## config.mk

```make
export PLATFORM = asap7
export DESIGN_NAME = masked_sbox_sched
export DESIGN_NICKNAME = d
export VERILOG_FILES = /design/src/rtl/skinny_mask_pkg.sv /design/src/rtl/sched_valid_pipe.sv /design/src/rtl/masked_sbox_sched.sv
export SDC_FILE = /design/constraint.sdc
export NUM_CORES = 1
export LEC_CHECK = 0
export CORE_MARGIN = 1.5
export CORE_UTILIZATION = 55
export CORNER = BC
export CTS_BUF_LIST = BUFx8_ASAP7_75t_R
export DETAILED_ROUTE_END_ITERATION = 8
export DONT_BUFFER_PORTS = 1
export PLACE_DENSITY = 0.74
export SLEW_MARGIN = 20
export SYNTH_ARGS = -nofsm -noshare
export SYNTH_HDL_FRONTEND = slang
export SYNTH_HIERARCHICAL = 1
export SYNTH_MINIMUM_KEEP_SIZE = 0
export SYNTH_SLANG_ARGS = --single-unit
```

## constraint.sdc

```tcl
# times in ps, capacitances in fF
create_clock -name clk -period 188 [get_ports clk]
set_input_delay 9.4 -clock clk [delete_from_list [all_inputs] [get_ports clk]]
set_output_delay 9.4 -clock clk [all_outputs]
set_load 2 [all_outputs]
```

## src/rtl/skinny_mask_pkg.sv

```systemverilog
// Shared types and helpers for the nibble-serial masked SKINNY-64 S-box scheduler.
package skinny_mask_pkg;

  localparam int SHARES      = 3;
  localparam int NIBBLE_W    = 4;
  localparam int MAX_NIBBLES = 64;

  typedef enum logic [1:0] {
    IDLE,
    FEED,
    DRAIN,
    FIN
  } sched_state_t;

  // Callers zero-pad narrower states up to MAX_NIBBLES nibbles.
  function automatic logic [NIBBLE_W-1:0] nibble_sel(
    input logic [NIBBLE_W*MAX_NIBBLES-1:0] vec,
    input int                              idx
  );
    return vec[idx*NIBBLE_W +: NIBBLE_W];
  endfunction

endpackage

```

## src/rtl/sched_valid_pipe.sv

```systemverilog
// Valid-bit shift register tracking which masked S-box pipeline slots hold real nibbles.
module sched_valid_pipe #(
  parameter int STAGES = 4
) (
  input  logic clk,
  input  logic rst,
  input  logic en,
  input  logic din,
  output logic tail
);

  logic [STAGES-1:0] pipe_reg;

  for (genvar gi = 0; gi < STAGES; gi++) begin : g_stage
    always_ff @(posedge clk) begin
      if (rst) begin
        pipe_reg[gi] <= 1'b0;
      end else if (en) begin
        if (gi == 0) begin
          pipe_reg[gi] <= din;
        end else begin
          pipe_reg[gi] <= pipe_reg[(gi == 0) ? 0 : gi-1];
        end
      end
    end
  end

  assign tail = pipe_reg[STAGES-1];

endmodule

```

## src/rtl/masked_sbox_sched.sv

```systemverilog
// Nibble-serial scheduler feeding one shared 3-share masked S-box and writing results back in place.
// Optional macro SBOX_IDLE_ZERO_EN: drive zero S-box inputs whenever the FSM is not in FEED.
module masked_sbox_sched
  import skinny_mask_pkg::*;
#(
  parameter int NIBBLES = 16,
  parameter int STAGES  = 4
) (
  input  logic                    clk,
  input  logic                    rst,
  input  logic                    start,
  input  logic [4*NIBBLES-1:0]    state_in_s0,
  input  logic [4*NIBBLES-1:0]    state_in_s1,
  input  logic [4*NIBBLES-1:0]    state_in_s2,
  output logic                    busy,
  output logic                    done,
  output logic [4*NIBBLES-1:0]    state_out_s0,
  output logic [4*NIBBLES-1:0]    state_out_s1,
  output logic [4*NIBBLES-1:0]    state_out_s2,
  output logic                    sbox_en,
  output logic [3:0]              sbox_in_s0,
  output logic [3:0]              sbox_in_s1,
  output logic [3:0]              sbox_in_s2,
  input  logic [3:0]              sbox_out_s0,
  input  logic [3:0]              sbox_out_s1,
  input  logic [3:0]              sbox_out_s2
);

  localparam int STATE_W = NIBBLE_W * NIBBLES;
  localparam int IDX_W   = (NIBBLES > 1) ? $clog2(NIBBLES) : 1;
  localparam logic [IDX_W-1:0] LAST = IDX_W'(NIBBLES - 1);

  sched_state_t     state_reg;
  logic [IDX_W-1:0] rd_idx_reg;
  logic [IDX_W-1:0] wr_idx_reg;
  logic             busy_reg;
  logic             done_reg;
  logic             tail;
  int               rd_sel;

  logic [STATE_W-1:0]  in_share       [SHARES];
  logic [STATE_W-1:0]  out_share      [SHARES];
  logic [NIBBLE_W-1:0] sbox_in_share  [SHARES];
  logic [NIBBLE_W-1:0] sbox_out_share [SHARES];

  assign in_share[0]       = state_in_s0;
  assign in_share[1]       = state_in_s1;
  assign in_share[2]       = state_in_s2;
  assign sbox_out_share[0] = sbox_out_s0;
  assign sbox_out_share[1] = sbox_out_s1;
  assign sbox_out_share[2] = sbox_out_s2;

  assign state_out_s0 = out_share[0];
  assign state_out_s1 = out_share[1];
  assign state_out_s2 = out_share[2];
  assign sbox_in_s0   = sbox_in_share[0];
  assign sbox_in_s1   = sbox_in_share[1];
  assign sbox_in_s2   = sbox_in_share[2];

  assign busy    = busy_reg;
  assign sbox_en = busy_reg;
  assign done    = done_reg;

  always_comb begin
    rd_sel = int'(rd_idx_reg);
    if (rd_sel > NIBBLES - 1) begin
      rd_sel = NIBBLES - 1;
    end
  end

  sched_valid_pipe #(
    .STAGES (STAGES)
  ) u_valid_pipe (
    .clk  (clk),
    .rst  (rst),
    .en   (busy_reg),
    .din  (state_reg == FEED),
    .tail (tail)
  );

  always_ff @(posedge clk) begin
    if (rst) begin
      state_reg  <= IDLE;
      rd_idx_reg <= '0;
      wr_idx_reg <= '0;
      busy_reg   <= 1'b0;
      done_reg   <= 1'b0;
    end else begin
      done_reg <= 1'b0;
      case (state_reg)
        IDLE: begin
          if (start) begin
            state_reg  <= FEED;
            rd_idx_reg <= '0;
            wr_idx_reg <= '0;
            busy_reg   <= 1'b1;
          end
        end
        FEED: begin
          if (rd_idx_reg == LAST) begin
            state_reg <= DRAIN;
          end else begin
            rd_idx_reg <= rd_idx_reg + 1'b1;
          end
        end
        DRAIN: begin
          if (tail && (wr_idx_reg == LAST)) begin
            state_reg <= FIN;
            busy_reg  <= 1'b0;
            done_reg  <= 1'b1;
          end
        end
        FIN: begin
          state_reg <= IDLE;
        end
        default: begin
          state_reg <= IDLE;
        end
      endcase
      // Results can already return while later nibbles are still being fed.
      if (tail && (wr_idx_reg != LAST)) begin
        wr_idx_reg <= wr_idx_reg + 1'b1;
      end
    end
  end

  // Each share has its own source, mux and write-back path; only the indices are shared.
  for (genvar gi = 0; gi < SHARES; gi++) begin : g_share
    logic [STATE_W-1:0]              src_reg;
    logic [STATE_W-1:0]              out_reg;
    logic [NIBBLE_W*MAX_NIBBLES-1:0] src_pad;
    logic [NIBBLE_W-1:0]             sel_nib;

    always_comb begin
      src_pad                 = '0;
      src_pad[STATE_W-1:0]    = src_reg;
`ifdef SBOX_IDLE_ZERO_EN
      sel_nib = (state_reg == FEED) ? nibble_sel(src_pad, rd_sel) : '0;
`else
      sel_nib = nibble_sel(src_pad, rd_sel);
`endif
    end

    always_ff @(posedge clk) begin
      if (rst) begin
        src_reg <= '0;
        out_reg <= '0;
      end else begin
        if ((state_reg == IDLE) && start) begin
          src_reg <= in_share[gi];
        end
        if (tail) begin
          out_reg[int'(wr_idx_reg)*NIBBLE_W +: NIBBLE_W] <= sbox_out_share[gi];
        end
      end
    end

    assign sbox_in_share[gi] = sel_nib;
    assign out_share[gi]     = out_reg;
  end

endmodule

```

* Yosys cells after proc, flatten, opt, wreduce, memory -nomap -nowiden
Index checks and enable logic that the tools add are counted.
Widths: inputs -> output; s select.
** Operators by class
- $add $sub $neg :: 3
- Eq/ne operators :: 10
- Shifts and indexed selects :: 7
- Multiplexer cells :: 16
- Bitwise operators :: 1
- Reductions and logical operators :: 13
** Operators by type and width (count)
- $shiftx 256x7->4 :: 3
- $bwmux 64 :: 3
- $shiftx 4x33->64 :: 3
- $shift 4x33->64 const A :: 1
- $neg 6->33 :: 1
- $mux 4 :: 4
- $reduce_and 3->1 :: 3
- $add 4x1->4 const B :: 2
- $eq 4x4->1 const B :: 2
- $ne 2x2->1 const B :: 4
- $pmux 2 s4 :: 1
- $pmux 4 s2 :: 1
- $reduce_bool 2->1 :: 4
- $mux 2 :: 3
- $eq 2x2->1 const B :: 2
- $ne 4x4->1 const B :: 1
- $logic_and 1x1->1 :: 3
- $mux 1 :: 3
- $eq 2x1->1 const B :: 1
- $logic_not 2->1 :: 1
- $pmux 1 s2 :: 1
- $reduce_and 2->1 :: 1
- $reduce_or 2->1 :: 1
- $not 1->1 :: 1
** Storage, ports and cells
- Register bits after elaboration :: 400
- Word-level logic and storage cells :: 65

* Logic depth before layout (Yosys ltp)
Gate-level depths: netlist of the first run.
- Depth after elaboration :: 4
- Gate-level depth with buffers :: 8

* Cells and area by module
Netlist of the first run, hierarchy kept.
** By module, submodules not included
- masked_sbox_sched :: instances 1, cells an instance 1996, area each 260.122 um^2, sequential area each 115.474 um^2
- sched_valid_pipe :: instances 1, cells an instance 18, area each 2.377 um^2, sequential area each 1.166 um^2

* Worst setup path after synthesis of the first run
Ideal clock, no wire load.
- Path kind :: register to register
- From :: reg u_valid_pipe.pipe_reg[3], in the netlist u_valid_pipe/tail
- To :: reg g_share[1].out_reg[56], in the netlist state_out_s1[56]
- Data arrival time :: 173.1 ps
- Required time :: 172.8 ps
- Slack :: -0.3 ps
- Stages on the path, launching flop included :: 9
- Path buffers :: 3
- Period minus slack after synthesis :: 188.3 ps
- Cells stage by stage :: DFFHQNx1 INVx1 BUFx6f INVx4 OR5x1 BUFx3 BUFx6f NAND2x1 OA211x2
** RTL lines
- from (decl) :: line sched_valid_pipe.sv:12 : logic [STAGES-1:0] pipe_reg;
- from (signal, indexed assignment) :: line sched_valid_pipe.sv:20 : pipe_reg[gi] <= din;
- from (signal, indexed assignment) :: line sched_valid_pipe.sv:22 : pipe_reg[gi] <= pipe_reg[(gi == 0) ? 0 : gi-1];
- to (signal, indexed assignment) :: line masked_sbox_sched.sv:153 : out_reg[int'(wr_idx_reg)*NIBBLE_W +: NIBBLE_W] <= sbox_out_share[gi];
- to (decl) :: line masked_sbox_sched.sv:130 : logic [STATE_W-1:0] out_reg;

* Final worst setup path of the first run
- From :: reg rd_idx_reg[0]
- To :: out sbox_in_s0[1]
** Between the ends
- Longest elaborated chain between the ends :: 1
** RTL lines
- from (decl) :: line masked_sbox_sched.sv:34 : logic [IDX_W-1:0] rd_idx_reg;
- from (signal assigned) :: line masked_sbox_sched.sv:103 : rd_idx_reg <= rd_idx_reg + 1'b1;
- $shiftx 256x7->4 :: line skinny_mask_pkg.sv:20 : return vec[idx*NIBBLE_W +: NIBBLE_W];
- to (decl) :: line masked_sbox_sched.sv:21 : output logic [3:0] sbox_in_s0,
No other way between the ends.

==> results of run 1 <==
==> cell usage after synthesis (2+ instances only) <==
cell | instances | area share [%]
BUFx3_ASAP7_75t_R | 27 | 0.90
NOR2x2_ASAP7_75t_R | 9 | 0.50
OR2x2_ASAP7_75t_R | 2 | 0.067
AND3x4_ASAP7_75t_R | 2 | 0.16
OA21x2_ASAP7_75t_R | 47 | 1.8
AO22x1_ASAP7_75t_R | 32 | 1.6
AND2x4_ASAP7_75t_R | 5 | 0.28
AND4x1_ASAP7_75t_R | 6 | 0.23
NAND2x2_ASAP7_75t_R | 2 | 0.11
AND2x2_ASAP7_75t_R | 103 | 3.4
AOI21x1_ASAP7_75t_R | 3 | 0.13
BUFx4f_ASAP7_75t_R | 2 | 0.089
OR5x1_ASAP7_75t_R | 2 | 0.089
NOR2x1_ASAP7_75t_R | 62 | 2.1
AND3x1_ASAP7_75t_R | 19 | 0.63
BUFx2_ASAP7_75t_R | 123 | 3.4
BUFx12f_ASAP7_75t_R | 12 | 1.2
OA211x2_ASAP7_75t_R | 368 | 16
DFFHQNx1_ASAP7_75t_R | 400 | 44
NAND2x1_ASAP7_75t_R | 315 | 10
AO21x1_ASAP7_75t_R | 120 | 4.0
OR3x1_ASAP7_75t_R | 62 | 2.1
BUFx6f_ASAP7_75t_R | 12 | 0.67
INVx1_ASAP7_75t_R | 253 | 4.2
OR4x1_ASAP7_75t_R | 20 | 0.78
==> cell type report <==
cell class | count | area share (%)
timing repair buffer | 1065 | 24.4
sequential | 400 | 33.8
inverter | 255 | 3.29
multi-input combinational | 1184 | 34.4
clock buffer | 52 | 2.63
clock inverter | 20 | 0.266
tap | 160 | 1.35
==> layer usage <==
layer,routed length (um),GRT usage (%)
M2,2540,28.4
M3,4470,27.7
M4,1500,6.39
M5,615,3.88
M6,11,0
M7,7,0
==> stage by stage <==
step	std cells	utilization, %	hold slack [ps]	area (um^2)
final	3136	73.4	2.73	346
after global routing	3136	73.4	0.284	346
after CTS	2621	65.2	-39.8	307
after detailed placement	2097	55.6	11.9	262
after global placement	2097	55.6	10.6	262
after floorplan	2014	-	4.66	263
==> final timing paths <==
path,startpoint,to,slack [ps],cells past startpoint
worst max-delay path,rd_idx_reg[0],sbox_in_s0[1],-77,7
worst min-delay path,start,wr_idx_reg[2],3,4
worst max register to register,state_reg[0],g_share[0].src_reg[50],-9,6
worst min register to register,state_out_s0[41],state_out_s0[41],49,2
==> logic make-up (layout without fill, tap and decap cells) <==
group                  count (synthesis)  count (layout)  share of synthesized area (%)
AOI/OAI and AO/OA                    573             573                           24.1
DFF                                  400             400                           44.4
buffers and inverters                431            1392                           10.5
and+or+nand+nor                      610             611                           20.9
==> worst min-delay path, delay by kind of cell <==
family                 cells  cell delay, ps
AOI/OAI and AO/OA          1              18
buffers and inverters      1              13
and+or+nand+nor            2              36
==> power by group <==
part / internal, mW / leakage (nW) / switching (mW)
Sequential: 3.52 / 65.4 / 0.157
Combinational: 1.10 / 160 / 0.886
Clock: 1.27 / 8.29 / 1.18
Total: 5.88 / 233 / 2.22
==> layout by cell type, fill, tap and decap left out, types with 2 or more instances in the layout <==
| cell | count |
|---|---|
| OA21x2_ASAP7_75t_R | 47 |
| AO22x2_ASAP7_75t_R | 3 |
| BUFx2_ASAP7_75t_R | 940 |
| AND4x2_ASAP7_75t_R | 3 |
| AND3x1_ASAP7_75t_R | 17 |
| AOI21x1_ASAP7_75t_R | 3 |
| AO21x1_ASAP7_75t_R | 119 |
| INVx2_ASAP7_75t_R | 2 |
| DFFHQNx2_ASAP7_75t_R | 5 |
| NOR2x2_ASAP7_75t_R | 10 |
| INVx1_ASAP7_75t_R | 269 |
| OR4x1_ASAP7_75t_R | 20 |
| INVx3_ASAP7_75t_R | 2 |
| AO22x1_ASAP7_75t_R | 29 |
| AND2x4_ASAP7_75t_R | 9 |
| BUFx12f_ASAP7_75t_R | 14 |
| OR5x1_ASAP7_75t_R | 2 |
| AND3x4_ASAP7_75t_R | 2 |
| AND3x2_ASAP7_75t_R | 4 |
| BUFx6f_ASAP7_75t_R | 36 |
| OR3x1_ASAP7_75t_R | 62 |
| AND4x1_ASAP7_75t_R | 3 |
| NAND2x1_ASAP7_75t_R | 315 |
| BUFx4f_ASAP7_75t_R | 2 |
| BUFx8_ASAP7_75t_R | 52 |
| BUFx3_ASAP7_75t_R | 71 |
| OA211x2_ASAP7_75t_R | 368 |
| NAND2x2_ASAP7_75t_R | 2 |
| NOR2x1_ASAP7_75t_R | 61 |
| DFFHQNx1_ASAP7_75t_R | 395 |
| AND2x2_ASAP7_75t_R | 99 |
==> what timing repair did <==
| action | 4_1_cts | 5_1_grt |
|---|---|---|
| setup buffers | 6 | 9 |
| gates cloned | 7 | 5 |
| resized for setup | 42 | 24 |
| hold buffers | 439 | 501 |
| setup endpoints to repair | 15 | 74 |
| pin swaps | 23 | 22 |
| endpoints found under the hold margin | 400 | 163 |
==> results summary, run 1 <==
Broken down by cell family, the worst path's largest delay share belongs to simple AND/OR/NAND/NOR gates. The average instance area after synthesis came out at between 0.1 and 0.15 um^2. For this configuration, the core starts out at a cell density of 55.7%. The signal arrival time at the worst endpoint is 255 ps. The final total power is about 8 mW. Summed over all failing endpoints, the final setup total negative slack is -956 ps.

The post-placement setup slack came out at -4.10 ps. The iteration-0 DRC count of the detailed router came out at a little over 700. The count of yosys warnings during synthesis came out at 33. The synthesized netlist occupies a cell area of roughly 260 um^2.

The placeable core region is ~470 um^2. From synthesis to final layout, the design area changed by 31.7%. The area taken by flip-flops and latches is 117 um^2. The deepest clock path buffer count is 3.

The wire length of the first global-routing pass came out at around 11000 um. The sum of routed wire length over all layers came out at between 9000 and 10000 um. The final hold violation count is 0. Setup repair after global routing could not meet its margin everywhere.

After global routing the overflow that remains totals 0. Together, buffers and inverters on the worst path number 2. On the critical path, the stage with the largest delay is an instance of DFFHQNx2_ASAP7_75t_R.

TritonCTS built the clock tree. The run finished, with violations left. Between clock sinks in the finished design, the worst skew comes to ~4.8 ps.

Setup violations remaining at the end of the flow were counted as between 40 and 50. The class of the tightest hold or removal check is in2reg. The async set or reset register ratio after synthesis is 0%. The nature of the critical path startpoint is a register. After layout, the minimum clock period comes to ~260 ps. The multi-input gate area in the final layout came out at approximately 120 um^2. The most used flip-flop cell after synthesis is DFFHQNx1_ASAP7_75t_R. For this run, the register share of the synthesized area comes to 44.4%. The number of search-and-repair iterations in the first detailed-routing pass is 4. In this run the tightest slew margin relative to its limit is between 60% and 70%.

Along the worst path, the maximum fanout reaches 22. Counting the buffers created by CTS gives 46. CTS placed an instance of BUFx8_ASAP7_75t_R at the clock tree root. Synthesis inferred 400 register bits. The number of nets in the layout came out at about 3200. The final routed wire length divided by cell count is roughly 2.9 um. The checks that failed: setup timing. The standard-cell row count is 80. The ratio of total power to cell area came out at between 20000 and 25000 mW/mm^2. After layout, the worst path uses 141% of the clock period. The total routing resource utilization after global routing is between 10% and 20%. The largest stage delay on the critical path came out at around 47 ps.

The CTS sink count is 400. The post-synthesis cell type count is 31. Data on the critical path is required at its endpoint by 179 ps.

The via count is roughly 25000. In this run the number of H-tree levels came out at 2. The clock slew at the register clock pins of the worst setup and hold paths came out at 12 ps. The overall die height is about 25 um. The final antenna diode count came out at 0. The count of antenna-violating nets left after detailed routing is 0.

The I/O pin total came out at just over 400. STA classifies the critical path endpoint as a primary output. The count of input and output buffers came out at 0. The routability-driven placement congestion ratio came out at 0.597. Synthesis produced approximately 2000 cells.

The via count of the first global-routing pass came out at between 15000 and 20000. The post-route DRC violation count came out at 0. The pin count of the biggest net entering global routing is 66. The total of fill cells in the finished design came out at approximately 1900. The average via count per standard cell came out at 7.85.

The total half-perimeter wirelength after legalization and detailed placement is 4620 um. Counting every net in the synthesized netlist gives ~2200. Derived from the worst setup path, the maximum achievable clock frequency is about 3.8 GHz. The setup path with the least slack is of type reg2out.

The area of the die is just over 600 um^2. The clock reaches the later pin of the worst-skew pair after between 60 and 70 ps. The setup slack of the critical path after layout is -76.7 ps. The fraction of layout cells with a size suffix above 1 is 56.4%. For the pin with the worst max-slew slack, the measured transition is 97.1 ps.

The final-report max-slew violation count is 0. The largest vdd supply drop is about 18 mV. The leakage power figure came out at 233 nW. The critical path goes through BUFx3, BUFx12f, AND2x2, AO21x1, AO22x1, OR3x1, NAND2x1. The number of flip-flops under the largest register name came out at roughly 190. The count of maximum capacitance violations is 0.

The floorplan die width came out at approximately 25 um.
Note: power is estimated with default switching activity, not from simulation.
==> run 2: changes to the inputs <==
--- a/config.mk
+++ b/config.mk
@@ -5,6 +5,7 @@
 export SDC_FILE = /design/constraint.sdc
 export NUM_CORES = 1
 export LEC_CHECK = 0
+export ABC_AREA = 1
 export CORE_MARGIN = 1.5
 export CORE_UTILIZATION = 55
 export CORNER = BC
==> results summary, run 2 <==
The run finished, with violations left. The overall die height came out at 25.9 um (+4.4%). The flip-flop and latch count after synthesis is 400 (unchanged). The clock insertion delay at the later pin of the skew report is 66 ps (about the same). The fraction of layout cells with a size suffix above 1 is 54.6% (-1.8 points). The ratio of total power to cell area was 30700 mW/mm^2 (+31%). The share of power burned in combinational logic came to 42.0% (+18 points). The checks that failed: setup timing. The wire length of the first global-routing pass came to 12400 um (+16%).

The final-report max-slew violation count came out at 0 (unchanged). The leakage power figure is 263 nW (+13%). The routability-driven placement congestion ratio came out at 0.603 (+0.95%). The internal portion of total power was 7.92 mW (+35%). The average via count per standard cell was 7.60 (-3.3%).

The pin count of the biggest net entering global routing came out at 95 (+44%). The tightest min-delay check is of the in2reg type. The number of buffers added by the clock tree synthesis step is 46 (unchanged). The biggest area contributor in the post-synthesis netlist is DFFHQNx1_ASAP7_75t_R. The critical path data required time came out at 179 ps (about the same).

The number of levels in the clock H-tree is 2 (unchanged). The post-route DRC violation count came out at 0 (unchanged). The share of synthesized area occupied by flip-flops and latches came out at 40.3% (-4.1 points). The clock share of power came out at 22.2% (-8.0 points).

The total routing resource utilization after global routing is 14.6% (+1.0 points). The post-placement setup slack came out at -1.22 ps (+2.88 ps). The count of input and output buffers is 0 (unchanged). The switching share of total power came out at 34.0% (+6.6 points).

The library cell used most frequently in the layout, excluding fill and tap cells, is BUFx2_ASAP7_75t_R. The sum of routed wire length over all layers was 10500 um (+15%). The count of antenna-violating nets left after detailed routing was 0 (unchanged). The async set or reset register ratio after synthesis came out at 0% (unchanged). The signal arrival time at the worst endpoint came to 253 ps (-3 ps).

The tightest hold margin was 3.86 ps (+1.13 ps). The area taken by flip-flops and latches is 117 um^2 (about the same). The iteration-0 DRC count of the detailed router is 524 (-26%).

In the layout the commonest cells are 1018 x BUFx2_ASAP7_75t_R, 477 x OA21x2_ASAP7_75t_R, 423 x INVx1_ASAP7_75t_R. The standard cell area after detailed placement is 296 um^2 (+13%). The deepest clock path buffer count came out at 3 (unchanged). The maximum frequency from static timing analysis is 3.82 GHz (+1.1%). The pin slew with the least headroom to its limit is 204 ps (+107 ps). TritonCTS built the clock tree. The post-synthesis cell type count came out at 33 (+6.5%). The average instance area after synthesis came out at 0.121 um^2 (-7.0%).

The reg-to-reg setup timing slack was -13 ps (-4 ps). The CTS sink count is 400 (unchanged). The final antenna diode count came out at 0 (unchanged). The netlist area before placement is 289 um^2 (+10%). The final global-route overflow total came out at 0 (unchanged). The synthesized netlist cell count is 2386 (+18%). The via count came to 27665 (+12%). The element type at the critical path end is a primary output. The largest clock skew in the final design came to 3.94 ps (-0.855 ps). The standard-cell row count was 84 (+5.0%). After synthesis, the most frequently instantiated cells are 477 x OA21x2_ASAP7_75t_R, 420 x INVx1_ASAP7_75t_R, 400 x DFFHQNx1_ASAP7_75t_R. The net count after synthesis is 2593 (+17%).

The total of fill cells in the finished design is 1862 (-0.96%). Yosys attributes the largest share of cell area to DFFHQNx1_ASAP7_75t_R 40%, OA21x2_ASAP7_75t_R 17%, NAND2x1_ASAP7_75t_R 7.0%, INVx1_ASAP7_75t_R 6.3%, AOI21x1_ASAP7_75t_R 5.1%. The total half-perimeter wirelength after legalization and detailed placement was 5200 um (+13%). The floorplan die width is 25.9 um (+4.4%).

The multi-input gate area in the final layout is 142 um^2 (+19%). The nature of the critical path startpoint is a register. The placeable core region was 519 um^2 (+10%).

The shortest clock period the worst path allows after layout was 262 ps (-2.75 ps). The relative slew slack came out at 36.3% (-33 points). The number of flip-flops under the largest register name was 192 (unchanged). In the synthesized netlist the dominant register cell turns out to be DFFHQNx1_ASAP7_75t_R. The setup-violating endpoint count in the final report is 66 (+57%).

The final non-filler cell area is 391 um^2 (+13%). The final period utilization was 139% (-1.5 points). The final total power is 12.0 mW (+48%). The root buffer cell is BUFx8_ASAP7_75t_R. The setup slack of the critical path after layout came out at -73.9 ps (+2.75 ps). The clock slew at the register clock pins of the worst setup and hold paths came out at 13 ps (about the same). The count of maximum capacitance violations is 0 (unchanged). The I/O pin total is 414 (unchanged). The area of the die is 673 um^2 (+9.0%). Compared with the post-synthesis result, the final layout area differs by 35.3%. The sum of negative setup slack came out at -1214 ps (-258 ps). The count of yosys warnings during synthesis came to 33 (unchanged). The fraction of synthesized cell area taken by the top area cell type is 40.3% (-4.1 points).

The setup path with the least slack is of type reg2out. The final routed wire length divided by cell count came out at 2.88 um (-1.3%). The maximum fanout along the worst path is 15 (-32%). The number of nets in the layout is 3646 (+15%). The register share of total power came out at 35.8% (-9.5 points).

The reported net switching power came out at 4.08 mW (+83%). The initial core utilization came out at 55.7% (about the same). The number of cells in the design after placement came out at 2502 (+19%). The fraction of the core area covered by cells at the end of the flow is 75.4% (+2.0 points). The number of search-and-repair iterations in the first detailed-routing pass is 4 (unchanged). The via count of the first global-routing pass came out at 21595 (+16%). The largest vdd supply drop was 11.7 mV (-36%). Yosys instantiated no cell more often than OA21x2_ASAP7_75t_R. The number of standard cells in the layout, taps in and fillers out came to 3641 (+16%). Setup repair after global routing could not meet its margin everywhere. The final hold violation count was 0 (unchanged).
-- run 2: changes by cell type after synthesis, moves of 58 or more --
cell                 previous run  this run
AOI21x1_ASAP7_75t_R             3       126
INVx1_ASAP7_75t_R             253       420
NAND2x1_ASAP7_75t_R           315       231
NOR2x1_ASAP7_75t_R             62       120
OA211x2_ASAP7_75t_R           368        12
OA21x2_ASAP7_75t_R             47       477
OAI21x1_ASAP7_75t_R             1       112
-- run 2: cell type report --
cell class	instances	area share (%)
timing repair buffer	1192	24.9
clock buffer	58	2.59
inverter	429	4.89
multi-input combinational	1369	36.2
clock inverter	24	0.324
tap	168	1.25
sequential	400	29.8
timing repair inverter	1	0.0224
-- run 2: routing by layer --
| metal | track usage [%] | vias to the layer above | wire [um] |
|---|---|---|---|
| M1 | - | 9693 | - |
| M2 | 32.3 | 14251 | 3010 |
| M3 | 29.3 | 3067 | 5090 |
| M4 | 5.55 | 634 | 1630 |
| M5 | 3.66 | 14 | 743 |
| M6 | 0.111 | 6 | 10 |
| M7 | 0.0250 | - | 14 |
-- run 2: power by group through the flow --
stage	clock network (mW)	registers (mW)	logic [mW]
floorplan	0	4.33	3.20
global placement	0	4.35	3.59
detailed placement	0	4.35	3.61
CTS	2.61	4.25	4.26
global route	2.73	4.31	5.14
finish	2.66	4.29	5.04
-- run 2: cell families (layout without fill, tap and decap cells) --
kind of cell              Yosys count  in the layout  share of synthesized area, %
and+or+nand+nor                   506            507                          16.4
buffers and inverters             618           1704                          11.7
xor gates and xnor gates            1              1                        0.0554
DFF                               400            400                          40.3
AOI/OAI and AO/OA                 861            861                          31.6
-- run 2: final timing paths --
path | start | to | cells after the start
max | rd_idx_reg[0] | sbox_in_s2[3] | 8
min | state_in_s0[21] | g_share[0].src_reg[21] | 6
max reg2reg | rd_idx_reg[0] | rd_idx_reg[2] | 9
min reg2reg | state_out_s2[37] | state_out_s2[37] | 1
-- run 2: what timing repair did --
item / 4_1_cts / 5_1_grt
pin swaps: 32 / 56
endpoints found under the hold margin: 398 / 192
cloned: 4 / 11
hold buffers: 520 / 503
setup buffers: 5 / 17
endpoints found under the setup margin: 12 / 124
-- run 2: critical path, stage by stage (launching register included) --
cell and delay, ps:
DFFHQNx3_ASAP7_75t_R 56, BUFx3_ASAP7_75t_R 20, INVx4_ASAP7_75t_R 11, BUFx6f_ASAP7_75t_R 19, NAND2x1_ASAP7_75t_R 9, AO21x1_ASAP7_75t_R 20, AOI21x1_ASAP7_75t_R 13, OAI21x1_ASAP7_75t_R 12
NAND2x1_ASAP7_75t_R 17
==> run 3: changes to the inputs <==
--- a/config.mk
+++ b/config.mk
@@ -6,13 +6,14 @@
 export NUM_CORES = 1
 export LEC_CHECK = 0
 export ABC_AREA = 1
-export CORE_MARGIN = 1.5
 export CORE_UTILIZATION = 55
 export CORNER = BC
 export CTS_BUF_LIST = BUFx8_ASAP7_75t_R
 export DETAILED_ROUTE_END_ITERATION = 8
 export DONT_BUFFER_PORTS = 1
 export PLACE_DENSITY = 0.74
+export REMOVE_ABC_BUFFERS = 1
+export SETUP_SLACK_MARGIN = 2.0
 export SLEW_MARGIN = 20
 export SYNTH_ARGS = -nofsm -noshare
 export SYNTH_HDL_FRONTEND = slang
==> results summary, run 3 (synthesis gave the netlist of run 2 again) <==
In this run the worst hold path is classified as in2reg. The average via count per standard cell is 7.71 (+1.5%). The signal arrival time at the worst endpoint came out at 250 ps (-2 ps). The worst register-to-register path begins at rd_idx_reg[0]. The routability-driven placement congestion ratio came out at 0.582 (-3.5%). The final routed wire length divided by cell count came out at 2.86 um (-0.84%).

The critical path data required time came out at 179 ps (about the same). The maximum frequency from static timing analysis was 3.85 GHz (+0.83%). The final hold violation count came out at 0 (unchanged). The leakage power figure came out at 263 nW (about the same). The standard cell area after detailed placement came out at 294 um^2 (-0.58%). The most critical setup path has its startpoint at rd_idx_reg[0]. The ratio of total power to cell area came to 31400 mW/mm^2 (+2.6%). The setup-violating endpoint count in the final report came out at 32 (-52%). The number of buffers added by the clock tree synthesis step was 46 (unchanged). The final-report max-slew violation count is 0 (unchanged). The sum of routed wire length over all layers is 10400 um (-1.1%). The clock insertion delay at the later pin of the skew report is 66 ps (about the same). The number of flip-flops under the largest register name came out at 192 (unchanged). TritonCTS built the clock tree. The maximum fanout along the worst path came out at 8 (-7). The floorplan die width came out at 24.9 um (-3.9%). The final global-route overflow total was 0 (unchanged). The number of search-and-repair iterations in the first detailed-routing pass came out at 6 (+2). The wire length of the first global-routing pass is 11900 um (-3.6%). The area of the die came out at 622 um^2 (-7.6%). The standard-cell row count is 84 (unchanged).

The endpoint of the worst-slack reg-to-reg timing path is rd_idx_reg[1]. The count of antenna-violating nets left after detailed routing is 0 (unchanged). The setup path with the least slack is of type reg2out. The total routing resource utilization after global routing is 15.1% (+0.52 points).

The reg-to-reg setup timing slack is -3 ps (+10 ps). The checks that failed: setup timing. The clock slew at the register clock pins of the worst setup and hold paths is 12 ps (about the same). The initial core utilization came out at 55.7% (unchanged).

The relative slew slack came out at 25.8% (-10 points). The via count is 27998 (+1.2%). The CTS sink count came to 400 (unchanged).

The end point of the critical path is sbox_in_s0[1]. The shortest clock period the worst path allows after layout is 260 ps (-2.17 ps). The largest vdd supply drop is 10.7 mV (-8.1%). STA classifies the critical path endpoint as a primary output. The count of input and output buffers came out at 0 (unchanged). The setup slack of the critical path after layout came out at -71.8 ps (+2.17 ps). The pin slew with the least headroom to its limit is 238 ps (+33.5 ps). The placeable core region came out at 519 um^2 (unchanged).

The overall die height is 24.9 um (-3.9%). The deepest clock path buffer count is 3 (unchanged). The top cell types in the final layout, fill and taps aside, are 1023 x BUFx2_ASAP7_75t_R, 477 x OA21x2_ASAP7_75t_R, 428 x INVx1_ASAP7_75t_R. The nature of the critical path startpoint is a register. The final antenna diode count is 0 (unchanged).

The via count of the first global-routing pass is 21510 (-0.39%). The I/O pin total came out at 414 (unchanged). The total half-perimeter wirelength after legalization and detailed placement is 4750 um (-8.7%).

The number of cells on the worst reg-to-reg path is 8 (-1). The fraction of layout cells with a size suffix above 1 was 54.0% (-0.64 points). The synthesis-to-layout area growth was 35.4% (about the same).

The tree is rooted in a BUFx8_ASAP7_75t_R. The final non-filler cell area came to 392 um^2 (about the same). The run finished, with violations left. The pin count of the biggest net entering global routing is 74 (-22%). Setup repair after global routing could not meet its margin everywhere. The final total power is 12.3 mW (+2.7%). The final period utilization was 138% (-1.2 points). The number of nets in the layout is 3644 (-0.055%). The post-route DRC violation count was 0 (unchanged). The number of levels in the clock H-tree is 2 (unchanged). The count of maximum capacitance violations is 0 (unchanged). The post-placement setup slack came out at -3.29 ps (-2.07 ps). Leaving out fill and tap cells, the most frequent cell in the layout is BUFx2_ASAP7_75t_R. The iteration-0 DRC count of the detailed router is 602 (+15%). The largest clock skew in the final design came out at 4.69 ps (+0.750 ps).
## run 3: routing by layer
metal / share of wire (%) / up-vias / wire length [um] / track usage [%]
M4: 17 / 691 / 1780 / 5.56
M5: 7.0 / 12 / 723 / 3.82
M3: 48 / 3486 / 4990 / 31.7
M7: 0.14 / - / 15 / 0
M2: 28 / 14124 / 2860 / 32.2
M1: - / 9681 / - / -
M6: 0.058 / 4 / 6 / 0
## run 3: report_power, final
group / internal (mW) / switching (mW) / leakage, nW
combinational: 2.63 / 2.76 / 189
clock: 1.41 / 1.21 / 9.15
sequential: 4.09 / 0.220 / 65.4
total: 8.13 / 4.19 / 263
## run 3: area by class of cell
class | count | area [um^2]
Timing Repair inverter | 1 | 0.146
Tap cell | 168 | 4.90
Inverter | 429 | 19.2
Timing Repair Buffer | 1191 | 98.9
Clock inverter | 17 | 0.787
Clock buffer | 58 | 10.1
Sequential cell | 400 | 117
Multi-Input combinational cell | 1368 | 141
Fill cell | 1682 | 128
## run 3: worst min path at each step
stage / startpoint / slack, ps / cells past startpoint / to
after floorplan: rst / 4 / 1 / busy
after global placement: rst / 10 / 1 / state_out_s0[0]
after detailed placement: rst / 11 / 1 / state_out_s0[0]
after CTS: state_in_s1[44] / -45 / 2 / g_share[1].src_reg[44]
after global routing: sbox_out_s0[3] / 0.4 / 4 / state_out_s0[43]
final: sbox_out_s0[3] / 4 / 4 / state_out_s0[43]
## run 3: worst max-delay path: stages (launching register included)
cell,delay (ps)
DFFHQNx2_ASAP7_75t_R,50
BUFx6f_ASAP7_75t_R,23
INVx8_ASAP7_75t_R,13
BUFx12f_ASAP7_75t_R,17
NAND2x1_ASAP7_75t_R,9
AO21x1_ASAP7_75t_R,19
AOI21x1_ASAP7_75t_R,12
OAI21x1_ASAP7_75t_R,11
NAND2x1_ASAP7_75t_R,19
## run 3: metrics by stage
step	hold WS, ps	util (%)	TNS [ps]	instances
6_report	3.71	75.4	-850	3632
3_3_place_gp	9.75	56.6	-0.269	2488
3_5_place_dp	10.8	56.6	-27.8	2488
4_1_cts	-44.7	67.1	-709	3100
5_1_grt	0.379	75.4	-1067	3632
2_1_floorplan	4.13	-	-297354	2197
## run 3: timing repair
| action | CTS | global route |
|---|---|---|
| setup buffers | 6 | 17 |
| endpoints found under the setup margin | 43 | 183 |
| pin swaps | 40 | 102 |
| hold buffers | 519 | 505 |
| endpoints found under the hold margin | 396 | 192 |
| gates cloned | 12 | 11 |
